[src/rtl/mem_port_arbiter.sv]
// Arbiter sharing one single-ported memory between instruction fetch and data access.
// Alternating priority when both stages wait; handles variable-latency memory with a timeout.
module mem_port_arbiter #(
  parameter int ADDR_W   = 32,
  parameter int DATA_W   = 32,
  parameter int MAX_WAIT = 15
) (
  input  logic              Clk,
  input  logic              Rst,
  input  logic              If_Req,
  input  logic [ADDR_W-1:0] If_Addr,
  output logic [DATA_W-1:0] If_Rdata,
  output logic              If_Ack,
  input  logic              Dm_Req,
  input  logic              Dm_Wmem,
  input  logic [ADDR_W-1:0] Dm_Addr,
  input  logic [DATA_W-1:0] Dm_Wdata,
  output logic [DATA_W-1:0] Dm_Rdata,
  output logic              Dm_Ack,
  output logic              Mem_Cs,
  output logic              Mem_We,
  output logic [ADDR_W-1:0] Mem_Addr,
  output logic [DATA_W-1:0] Mem_Wdata,
  input  logic [DATA_W-1:0] Mem_Rdata,
  input  logic              Mem_Rdy,
  output logic              Stall_If,
  output logic              Stall_Mem,
  output logic              Timeout
);

  localparam int CNT_W = $clog2(MAX_WAIT + 1);

  typedef enum logic [1:0] {
    IDLE   = 2'd0,
    IF_ACC = 2'd1,
    DM_ACC = 2'd2
  } state_t;

  state_t           state, state_nxt;
  logic [CNT_W-1:0] wait_cnt;
  logic             last_dm;
  logic             if_elig, dm_elig;
  logic             grant_if, grant_dm;
  logic             in_acc, expire, done;

  // A requester still holding Req during its own Ack cycle is not re-granted.
  always_comb begin
    if_elig  = If_Req & ~If_Ack;
    dm_elig  = Dm_Req & ~Dm_Ack;
    grant_dm = (state == IDLE) & dm_elig & (~if_elig | ~last_dm);
    grant_if = (state == IDLE) & if_elig & ~grant_dm;
    in_acc   = (state != IDLE);
    expire   = in_acc & ~Mem_Rdy & (wait_cnt == CNT_W'(MAX_WAIT - 1));
    done     = in_acc & (Mem_Rdy | expire);
  end

  always_ff @(posedge Clk) begin
    if (Rst) state <= IDLE;
    else     state <= state_nxt;
  end

  always_comb begin
    state_nxt = state;
    case (state)
      IDLE: begin
        if (grant_dm)      state_nxt = DM_ACC;
        else if (grant_if) state_nxt = IF_ACC;
      end
      IF_ACC, DM_ACC: if (done) state_nxt = IDLE;
      default: state_nxt = IDLE;
    endcase
  end

  always_comb begin
    Mem_Cs    = in_acc;
    Stall_If  = If_Req & ~If_Ack;
    Stall_Mem = Dm_Req & ~Dm_Ack;
  end

  always_ff @(posedge Clk) begin
    if (Rst) begin
      Mem_We    <= 1'b0;
      Mem_Addr  <= '0;
      Mem_Wdata <= '0;
      If_Rdata  <= '0;
      Dm_Rdata  <= '0;
      If_Ack    <= 1'b0;
      Dm_Ack    <= 1'b0;
      Timeout   <= 1'b0;
      wait_cnt  <= '0;
      last_dm   <= 1'b0;
    end else begin
      If_Ack <= done & (state == IF_ACC);
      Dm_Ack <= done & (state == DM_ACC);

      if (grant_dm) begin
        Mem_Addr  <= Dm_Addr;
        Mem_We    <= Dm_Wmem;
        Mem_Wdata <= Dm_Wdata;
        wait_cnt  <= '0;
        last_dm   <= 1'b1;
      end else if (grant_if) begin
        Mem_Addr  <= If_Addr;
        Mem_We    <= 1'b0;
        Mem_Wdata <= '0;
        wait_cnt  <= '0;
        last_dm   <= 1'b0;
      end else if (in_acc & ~Mem_Rdy) begin
        wait_cnt <= wait_cnt + CNT_W'(1);
      end

      // A timed-out access completes like a normal one but returns zero data.
      if (done) begin
        Mem_We <= 1'b0;
        if (state == IF_ACC) If_Rdata <= Mem_Rdy ? Mem_Rdata : '0;
        else                 Dm_Rdata <= Mem_Rdy ? Mem_Rdata : '0;
        if (expire) Timeout <= 1'b1;
      end
    end
  end

endmodule

[config.mk]
export PLATFORM = asap7
export DESIGN_NAME = mem_port_arbiter
export DESIGN_NICKNAME = d
export VERILOG_FILES = /design/src/rtl/mem_port_arbiter.sv
export SDC_FILE = /design/constraint.sdc
export NUM_CORES = 1
export LEC_CHECK = 0
export BUFFER_PORTS_ARGS = -buffer_cell BUFx4_ASAP7_75t_R
export CAP_MARGIN = 20
export CORE_MARGIN = 1
export CORE_UTILIZATION = 40
export CORNER = BC
export CTS_BUF_LIST = BUFx8_ASAP7_75t_R BUFx16f_ASAP7_75t_R
export CTS_CLUSTER_DIAMETER = 15
export DETAILED_ROUTE_END_ITERATION = 8
export PLACE_DENSITY = 0.69
export SYNTH_ARGS = -nofsm -noshare
export SYNTH_HDL_FRONTEND = slang
export SYNTH_SLANG_ARGS = --single-unit
[constraint.sdc]
# times in ps, capacitances in fF
create_clock -name Clk -period 210 [get_ports Clk]
set_input_delay 42 -clock Clk [delete_from_list [all_inputs] [get_ports Clk]]
set_output_delay 42 -clock Clk [all_outputs]
set_load 1 [all_outputs]
==> Yosys cells after proc, flatten, opt, wreduce, memory -nomap -nowiden <==
Cells that the tools add are included.
{ "word_totals": {"elab_cells": 59, "inputBits": 134, "regBits": 139} }
{ "op_classes": {"eq_ne": 5, "mux": 12, "reduce_logical": 10, "bitwise_logic": 20, "n_addsub": 1} }
{ "op_table": {"columns": ["op", "n"], "rows": [
  ["32-bit 2-to-1 mux", 5],
  ["1-bit bitwise AND", 11],
  ["2-bit AND reduction", 4],
  ["1-bit NOT", 7],
  ["2-bit 2-to-1 mux", 3],
  ["4-bit by 1-bit adder with 4-bit output, second input constant", 1],
  ["4-bit == test, second input constant", 1],
  ["2-bit case mux with 2 select lines", 1],
  ["2-bit nonzero test", 2],
  ["2-bit OR reduction", 2],
  ["1-bit 2-to-1 mux", 3],
  ["3-bit inequality test, second input constant", 1],
  ["3-bit OR reduction", 1],
  ["2-bit by 1-bit == test with 1-bit output, second input constant", 1],
  ["2-bit == test, second input constant", 1],
  ["2-bit zero test", 1],
  ["2-bit inequality test, second input constant", 1],
  ["1-bit bitwise OR", 2]
]} }

==> Logic depth before layout (Yosys ltp) <==
Gate-level depths: netlist of run 1.
{ "depth": {"word_depth": 10, "depth_mapped": 6, "ltp_nobuf": 4} }

==> Least setup slack after synthesis of run 1 <==
OpenSTA, ideal clock, no wires.
{ "synth_path": {"kind": "reg-to-reg", "start": "register state[1]", "end": "register Mem_We", "path_slack_ps": 40.8, "setup_ps": 15.2, "stages_incl_launch_ff": 7, "n_path_buf": 2, "t_arrival_ps": 154.0, "cell_sequence": "DFFHQNx1 > BUFx6f > AND4x2 > OAI21x1 > BUFx6f > OAI21x1 > OA211x2"} }
{ "synth_via": {"elab_chain_cells": 6, "elab_cells_between_ends": 14} }
{ "synth_rtl": {"columns": ["item", "line_no", "source"], "rows": [
  ["start: declaration", "39", "state_t state, state_nxt;"],
  ["start signal: assignment", "59", "else state <= state_nxt;"],
  ["2-bit nonzero test or 2-bit zero test (tied branches)", "52, 50, 51", null],
  ["1-bit bitwise AND (on tied branches) (2 in a row)", "53, 50", null],
  ["1-bit bitwise OR or 1-bit NOT (tied branches)", "54, 51", null],
  ["1-bit bitwise AND (on tied branches)", "54, 51", null],
  ["2-bit OR reduction (no line) or 2-bit nonzero test (tied branches)", null, null],
  ["end signal: assignment", "98", "Mem_We <= Dm_Wmem;"],
  ["end: declaration", "21", "output logic Mem_We,"]
]} }
Several ways; a longest one is shown, not always the timed one.
A chain may end at the register's enable or synchronous reset.

==> Final worst setup path of run 1 <==
{ "layout_path": {"start": "register state[1]", "end": "output Mem_Cs"} }
{ "layout_via": {"elab_chain_cells": 1} }
{ "layout_rtl": {"columns": ["item", "line_no", "source"], "rows": [
  ["2-bit nonzero test", "52", "in_acc = (state != IDLE);"],
  ["end: declaration", "20", "output logic Mem_Cs,"]
]} }
Every way passes these cells.

==> results_dict.tcl, run 1 <==
set metrics [dict create \
    rsz0062_at_grt "no" \
    start_util 0.405 \
    clk_pin_slew_ps 12 \
    avgSynthCellArea_um2 0.138 \
    place_congestion 0.577 \
    r2r_start "wait_cnt[0]" \
    cpPeakStageDelay_ps 42 \
    cp_max_fo 9 \
    synth-xor-area-share 0.00207 \
    internal_power_mw 2.32 \
    synth_compound_area_frac 0.314 \
    rr_endpoint "Dm_Rdata[3]" \
    whs_endpoint "Dm_Rdata[8]" \
    synth_seq_area_share 0.523 \
    max_cap_viol_count 0 \
    timing.final.hold_violations 0 \
    place_inst 897 \
    final_nets 973 \
    power.total_mw 3.09 \
    cts-root-buf "BUFx8" \
    antenna_left 0 \
    synthesis.nets 697 \
    clock_skew_ps 4.42 \
    power_frac_seq 0.368 \
    swShare 0.248 \
    track_usage 0.102 \
    dp_hpwl_mm 1.56 \
    wl_per_cell_um 2.24 \
    critPathSlowestCell "DFFHQNx1" \
    critPathRequiredTime_ps 168 \
    drive_gt1_frac 0.485 \
    wl_m4_um 301 \
    syn_area_um2 77.5 \
    grt_max_degree 65 \
    synth_largest_area_cell "DFFHQNx1" \
    hold_path.startpoint "Mem_Rdata[8]" \
    r2r_cells 4 \
    drc 0 \
    dp_slack_ps 15.1 \
    finalCritPeriodShare 0.967 \
    die_w_um 15.9 \
    finalSetupTns_ps 0 \
    num_io_pins 269 \
    crit_family "flip-flops" \
    fp.dieArea_um2 253 \
    finalWorstSetupSlack_ps 7.02 \
    cp_num_buf_inv 2 \
    cp.arrival_ps 161 \
    leakage_nw 74.5 \
    setup-violations-final 0 \
    syn_inst 563 \
    wl_m3_mm 1.01 \
    slew_violations 0 \
    cp-start-kind "flip-flop" \
    drt_iter0_markers 204 \
    synthTopCellsByArea "DFFHQNx1 (52%), AO32x1 (15%), INVx1 (8.1%), AO22x2 (5.6%), OA211x2 (5.0%)" \
    min_path_cells 2 \
    cts_made_buffers 17 \
    num_vias 6654 \
    cts.sinks 139 \
    final.min_clock_period_ps 203 \
    yosysTopAreaCellShare 0.523 \
    drt_pass1_iterations 4 \
    cts_htree_levels 4 \
    r2r_slack_ps 18 \
    diodes 0 \
    final_util 0.603 \
    cts_tree "done" \
    path_class "flip-flop to primary output" \
    crit_chain "AND2x6, INVx1, BUFx4" \
    stdcell_count 954 \
    yosysWarningCount 1 \
    num_rows 51 \
    synthSimpleGateAreaFrac 0.0273 \
    status "finished, final reports clean" \
    p_comb_frac 0.176 \
    slew_headroom 0.670 \
    routed_wl_mm 2.14 \
    max_freq_ghz 4.93 \
    worst_slew_pin_slew_ps 105 \
    grt_pass1_vias 6573 \
    synth_cell_types 27 \
    hp-class "input pin to flip-flop" \
    area_delta_synth_final_pct 48.9 \
    fp.dieH_um 15.9 \
    ys_ff_latch 139 \
    cts_buffer_depth 2 \
    core_um2 191 \
    synth_fa_ha_area_frac 0 \
    p_sw_mw 0.767 \
    clk_latency_ps 58 \
    avgViaCountPerCell 6.97 \
    grt_pass1_wl_mm 3.22 \
    portBuffers 268 \
    ir_drop_v 0.00967 \
    synth_comb_area_leader "compound AO/OA/AOI/OAI gates" \
    wl_m2_um 628 \
    crit_path_end_kind "primary output" \
    clkPwrFrac 0.456 \
    powerDensity_mw_per_mm2 26800 \
    overflow 0 \
]
[sequential cells by signal, indices dropped and copies added (netlist names)]
signal	flops
Mem_Addr	32
If_Rdata	32
Dm_Rdata	32
Timeout	1
state	2
last_dm	1
Dm_Ack	1
wait_cnt	4
Mem_Wdata	32
If_Ack	1
Mem_We	1
[how the worst max path moves through the flow]
stage	from	cells past startpoint	endpoint
after floorplan	state[1]	6	Mem_We
after global placement	Mem_Rdy	5	Dm_Rdata[27]
after detailed placement	Mem_Rdy	5	If_Rdata[8]
after CTS	If_Ack	4	Stall_If
after global routing	state[1]	3	Mem_Cs
final	state[1]	3	Mem_Cs
[per-layer routing]
metal / vias up / GRT usage
M1: 2549 / -
M2: 3372 / 0.186
M3: 540 / 0.202
M4: 189 / 0.0593
M5: 2 / 0.0549
M6: 2 / 0
M7: - / 0
[worst register-to-register path, stage delays in order, from the launching register on]
cell and delay [ps]:
DFFHQNx1 44, INVx1 17, OA31x2 31, OA21x2 41
AO32x1 47
[power groups by stage]
stage / registers, mW / clock network [mW] / logic, mW
floorplan: 1.16 / 0 / 0.304
global placement: 1.16 / 0 / 0.524
detailed placement: 1.17 / 0 / 0.530
CTS: 1.14 / 1.42 / 0.544
global route: 1.14 / 1.45 / 0.567
finish: 1.14 / 1.41 / 0.544
[cell families after synthesis]
family,Yosys count
AOI/OAI and AO/OA,208
buffers and inverters,193
DFF,139
and+or+nand+nor,22
xor gates and xnor gates,1
[Yosys cell counts, drive strengths merged]
| cell | number |
|---|---|
| AO32 | 98 |
| BUF | 50 |
| XOR2 | 1 |
| OR2 | 1 |
| OR5 | 1 |
| OR4 | 3 |
| AND4 | 1 |
| NAND2 | 4 |
| OA211 | 33 |
| DFFHQN | 139 |
| AND2 | 4 |
| OAI21 | 2 |
| NOR2 | 2 |
| AOI211 | 1 |
| AO22 | 34 |
| OR3 | 1 |
| OA31 | 1 |
| AO21 | 34 |
| AND3 | 5 |
| AOI21 | 2 |
| INV | 143 |
| OA21 | 3 |
[area by class of cell]
class,instances,area [um^2]
fillers,952,75.8
multi-input cells,231,26.6
repair buffers,307,30.9
flip-flops and latches,139,40.5
clock inverters,11,1.76
well taps,102,2.97
inverters,143,6.25
clock buffers,21,6.30
[metrics by stage]
step	hold WS [ps]	cell area [um^2]
after floorplan	35.0	77.5
after CTS	0.000111	115
final	4.10	115
after global routing	1.41	115
after global placement	36.2	105
after detailed placement	36.8	105
[placed cells by master, fill, tap and decap left out, drive strengths merged]
| master | synthesis | layout |
|---|---|---|
| OAI21 | 2 | 2 |
| AOI21 | 2 | 2 |
| AND2 | 4 | 4 |
| OR5 | 1 | 1 |
| OA21 | 3 | 3 |
| AO32 | 98 | 98 |
| AO21 | 34 | 34 |
| OR2 | 1 | 1 |
| OR4 | 3 | 3 |
| AND4 | 1 | 1 |
| OA211 | 33 | 33 |
| INV | 143 | 151 |
| DFFHQN | 139 | 139 |
| AND3 | 5 | 5 |
| OR3 | 1 | 1 |
| AOI211 | 1 | 1 |
| AO22 | 34 | 34 |
| CKINVDC | 0 | 3 |
| NOR2 | 2 | 2 |
| BUF | 50 | 328 |
| XOR2 | 1 | 1 |
| NAND2 | 4 | 4 |
| OA31 | 1 | 1 |
[timing repair]
action,4_1_cts,5_1_grt
setup buffers,4,1
cloned,1,0
endpoints found under the hold margin,19,0
hold buffers,19,0
gates resized for setup,1,0
pin swaps,1,1
endpoints found under the setup margin,2,1
Note: power is estimated with default switching activity, not from simulation.
==> run 2: changes to the inputs <==
--- a/config.mk
+++ b/config.mk
@@ -14,6 +14,7 @@
 export CTS_CLUSTER_DIAMETER = 15
 export DETAILED_ROUTE_END_ITERATION = 8
 export PLACE_DENSITY = 0.69
+export SETUP_SLACK_MARGIN = 30.0
 export SYNTH_ARGS = -nofsm -noshare
 export SYNTH_HDL_FRONTEND = slang
 export SYNTH_SLANG_ARGS = --single-unit
==> results_dict.tcl, run 2 (synthesized netlist as in run 1, its figures left out) <==
set metrics [dict create \
    status "finished, final reports clean" \
    num_vias 6833 \
    final_common_cell "BUFx4" \
    final_cell_mix "BUFx4 (266), INVx1 (140), DFFHQNx1 (139)" \
    core_um2 191 \
    grt_max_degree 65 \
    final.min_clock_period_ps 192 \
    fp.dieH_um 15.9 \
    r2r_start "state[0]" \
    cts_buffer_depth 2 \
    power_frac_seq 0.362 \
    wl_m2_um 664 \
    antenna_left 0 \
    rsz0062_at_grt "yes" \
    place_congestion 0.577 \
    critPathRequiredTime_ps 168 \
    slew_headroom 0.679 \
    cp.arrival_ps 150 \
    path_class "flip-flop to primary output" \
    clk_pin_slew_ps 10 \
    drt_pass1_iterations 4 \
    hp-class "input pin to flip-flop" \
    clk_latency_ps 59 \
    dp_slack_ps 15.1 \
    drive_gt1_frac 0.499 \
    clock_skew_ps 5.74 \
    wl_per_cell_um 2.28 \
    cts_tree "done" \
    num_io_pins 269 \
    max_cap_viol_count 0 \
    timing.final.hold_violations 0 \
    leakage_nw 76.9 \
    seq_area_um2 40.5 \
    grt_pass1_wl_mm 3.27 \
    cp_max_fo 2 \
    fp.dieArea_um2 253 \
    p_comb_frac 0.188 \
    internal_power_mw 2.35 \
    drt_iter0_markers 201 \
    dp_hpwl_mm 1.56 \
    r2r_cells 7 \
    max_freq_ghz 5.22 \
    whs_endpoint "Mem_Wdata[10]" \
    finalWorstSetupSlack_ps 18.5 \
    clkPwrFrac 0.450 \
    routed_wl_mm 2.22 \
    worst_slew_pin_slew_ps 103 \
    powerDensity_mw_per_mm2 26600 \
    cts_htree_levels 4 \
    diodes 0 \
    cts_made_buffers 17 \
    rr_endpoint "Mem_Addr[11]" \
    min_path_cells 2 \
    area_delta_synth_final_pct 52.0 \
    track_usage 0.104 \
    crit_path_end_kind "primary output" \
    final_nets 991 \
    multi_input_area_um2 26.9 \
    start_util 0.405 \
    p_sw_mw 0.781 \
    cts-root-buf "BUFx8" \
    drc 0 \
    portBuffers 268 \
    finalSetupTns_ps 0 \
    overflow 0 \
    wl_m4_um 300 \
    avgViaCountPerCell 7.03 \
    hold_path.startpoint "Dm_Wdata[10]" \
    die_w_um 15.9 \
    cp-start-kind "flip-flop" \
    num_rows 51 \
    n_fill_cell 933 \
    swShare 0.249 \
    wl_m3_mm 1.05 \
    slew_violations 0 \
    cts.sinks 139 \
    setup-violations-final 0 \
    ir_drop_v 0.00976 \
    finalCritPeriodShare 0.912 \
    grt_pass1_vias 6646 \
    r2r_slack_ps 27 \
]
## run 2: cell count changes in the layout (fill, tap and decap cells not counted), moves of 2 or more
cell and delta:
BUFx6f +6, BUFx4f +4, BUFx3 +7, BUFx4 -3
INVx1 -3, OA21x2 +2
## run 2: how the worst max path moves through the flow
stage,startpoint,endpoint,cells past startpoint
after floorplan,state[1],Mem_We,6
final,If_Ack,Stall_If,4
after global placement,Mem_Rdy,Dm_Rdata[27],5
after detailed placement,Mem_Rdy,If_Rdata[8],5
after CTS,If_Ack,Stall_If,4
after global routing,If_Ack,Stall_If,4
## run 2: timing repair
item / 4_1_cts / 5_1_grt
cloned: 3 / 5
endpoints found under the hold margin: 19 / 0
gates resized for setup: 12 / 17
endpoints found under the setup margin: 56 / 70
setup buffers: 10 / 6
hold buffers: 19 / 0
pin swaps: 5 / 9
## run 2: metrics by stage
step,cell area (um^2),util,hold slack (ps),power [mW],cells
after global routing,118,0.616,1.41,3.20,972
after CTS,116,0.608,0.000111,3.12,961
after detailed placement,105,0.551,36.8,1.69,897
after global placement,105,0.551,36.2,1.69,897
final,118,0.616,3.49,3.13,972
after floorplan,77.5,-,35.0,1.46,563
## run 2: critical path, cell delays in order (launching register included)
cell      delay (ps)
DFFHQNx1          39
NAND2x1           15
BUFx10            19
INVx3              4
BUFx6f            11
## run 2: final cells by class
class,instances,share of cell area
multi-input cells,233,0.228
inverters,143,0.0538
flip-flops and latches,139,0.344
clock buffers,21,0.0535
repair buffers,323,0.280
well taps,102,0.0253
clock inverters,11,0.0150
## run 2: metal layers
layer	share of wire	vias to the layer above	GRT usage
M7	0	-	0
M4	0.14	193	0.0596
M2	0.30	3484	0.189
M5	0.091	2	0.0559
M3	0.47	563	0.206
M1	-	2589	-
M6	0	2	0
## run 2: power by group through the flow
stage / Sequential (mW) / Combinational, mW / Clock (mW)
CTS: 1.14 / 0.558 / 1.42
global route: 1.14 / 0.611 / 1.45
finish: 1.14 / 0.588 / 1.41
global placement: 1.16 / 0.524 / 0
floorplan: 1.16 / 0.304 / 0
detailed placement: 1.17 / 0.530 / 0
==> run 3: changes to the inputs <==
--- a/config.mk
+++ b/config.mk
@@ -13,7 +13,7 @@
 export CTS_BUF_LIST = BUFx8_ASAP7_75t_R BUFx16f_ASAP7_75t_R
 export CTS_CLUSTER_DIAMETER = 15
 export DETAILED_ROUTE_END_ITERATION = 8
-export PLACE_DENSITY = 0.69
+export PLACE_DENSITY = 0.66
 export SETUP_SLACK_MARGIN = 30.0
 export SYNTH_ARGS = -nofsm -noshare
 export SYNTH_HDL_FRONTEND = slang
==> constraint.sdc (replaced) <==
# times in ps, capacitances in fF
create_clock -name Clk -period 195 [get_ports Clk]
set_input_delay 39 -clock Clk [delete_from_list [all_inputs] [get_ports Clk]]
set_output_delay 39 -clock Clk [all_outputs]
set_load 1 [all_outputs]
==> results_dict.tcl, run 3 (synthesized netlist as in run 1, its figures left out) <==
set metrics [dict create \
    diodes 0 \
    cts_htree_levels 4 \
    drt_iter0_markers 170 \
    clk_pin_slew_ps 10 \
    num_vias 6908 \
    finalCritPeriodShare 0.965 \
    drive_gt1_frac 0.514 \
    clk_latency_ps 58 \
    start_util 0.405 \
    slew_violations 0 \
    r2r_start "state[0]" \
    portBuffers 268 \
    overflow 0 \
    num_io_pins 269 \
    drc 0 \
    cts_tree "done" \
    powerDensity_mw_per_mm2 27800 \
    cts_made_buffers 17 \
    whs_endpoint "Mem_Wdata[31]" \
    power.total_mw 3.33 \
    grtUsagem3 0.203 \
    avgViaCountPerCell 6.98 \
    post_dp_cell_area_um2 106 \
    setup-violations-final 0 \
    critPathRequiredTime_ps 156 \
    dp_slack_ps 16.3 \
    area_delta_synth_final_pct 54.5 \
    die_w_um 15.9 \
    rsz0062_at_grt "yes" \
    dp_hpwl_mm 1.56 \
    antenna_left 0 \
    r2r_slack_ps 13 \
    hp-class "input pin to flip-flop" \
    grt_max_degree 67 \
    slew_headroom 0.588 \
    fin_area_um2 120 \
    clock_skew_ps 4.29 \
    leakage_nw 79.6 \
    place_inst 898 \
    fp.dieArea_um2 253 \
    power_frac_seq 0.368 \
    wl_per_cell_um 2.33 \
    place_congestion 0.562 \
    p_comb_frac 0.201 \
    r2r_cells 6 \
    routed_wl_mm 2.31 \
    use_m2 0.187 \
    cp_max_fo 2 \
    cts-root-buf "BUFx8" \
    finalSetupTns_ps 0 \
    num_rows 51 \
    clkPwrFrac 0.431 \
    stdcell_count 989 \
    final_common_cell "BUFx4" \
    p_sw_mw 0.822 \
    max_cap_viol_count 0 \
    min_path_cells 2 \
    fp.dieH_um 15.9 \
    final_util 0.626 \
    track_usage 0.103 \
    worst_slew_pin_slew_ps 132 \
    hold_path.startpoint "Dm_Wdata[31]" \
    crit_path_end_kind "primary output" \
    path_class "flip-flop to primary output" \
    final_nets 1009 \
    cts_buffer_depth 2 \
    cp.arrival_ps 149 \
    max_freq_ghz 5.32 \
    cts.sinks 139 \
    status "finished, final reports clean" \
    grt_pass1_wl_mm 3.28 \
    cp-start-kind "flip-flop" \
    grt_use_m4 0.0579 \
    final_cell_mix "BUFx4 (243), DFFHQNx1 (139), INVx1 (138)" \
    internal_power_mw 2.50 \
    timing.final.hold_violations 0 \
    core_um2 191 \
    ir_drop_v 0.00935 \
    drt_pass1_iterations 4 \
    grt_pass1_vias 6592 \
    finalWorstSetupSlack_ps 6.90 \
    busiest_layer "M3" \
    final.min_clock_period_ps 188 \
    n_fill_cell 946 \
    swShare 0.247 \
    fin_hold_ws_ps 1.34 \
    rr_endpoint "Mem_Addr[21]" \
]
## run 3: critical path: stages, from the launching register on
cell and delay (ps):
DFFHQNx1 40, NAND2x1 16, BUFx10 19, INVx3 4
BUFx6f 11
## run 3: power groups by stage
| stage | clock, mW | sequential (mW) | combinational [mW] |
|---|---|---|---|
| after global placement | 0 | 1.25 | 0.571 |
| after floorplan | 0 | 1.25 | 0.328 |
| after global routing | 1.48 | 1.23 | 0.693 |
| after detailed placement | 0 | 1.25 | 0.575 |
| after CTS | 1.45 | 1.22 | 0.609 |
| final | 1.43 | 1.22 | 0.669 |
## run 3: layout make-up
type | count | area (um^2) | share of cell area
Sequential cell | 139 | 40.5 | 0.339
Timing Repair Buffer | 342 | 35.8 | 0.299
Multi-Input combinational cell | 232 | 26.8 | 0.224
Inverter | 143 | 6.37 | 0.0532
Clock buffer | 19 | 5.95 | 0.0497
Tap cell | 102 | 2.97 | 0.0248
Clock inverter | 12 | 1.22 | 0.0102
## run 3: worst max path at each step
stage | startpoint | end | slack, ps
2_1_floorplan | state[1] | Mem_We | 26
3_3_place_gp | Mem_Rdy | If_Rdata[23] | 19
3_5_place_dp | Mem_Rdy | If_Rdata[6] | 16
4_1_cts | If_Ack | Stall_If | 8
5_1_grt | If_Ack | Stall_If | 4
6_report | If_Ack | Stall_If | 7
## run 3: timing repair
action,in CTS,in global routing
setup buffers,13,8
hold endpoints to repair,26,2
endpoints found under the setup margin,70,158
cloned,1,10
hold buffers,26,2
pin swaps,3,30
resized for setup,19,55
## run 3: routing by layer
metal,wire [um],vias to the layer above,share of wire
M6,0,4,0
M5,211,4,0.092
M1,-,2622,-
M2,719,3574,0.31
M3,1100,509,0.48
M7,0,-,0
M4,276,195,0.12
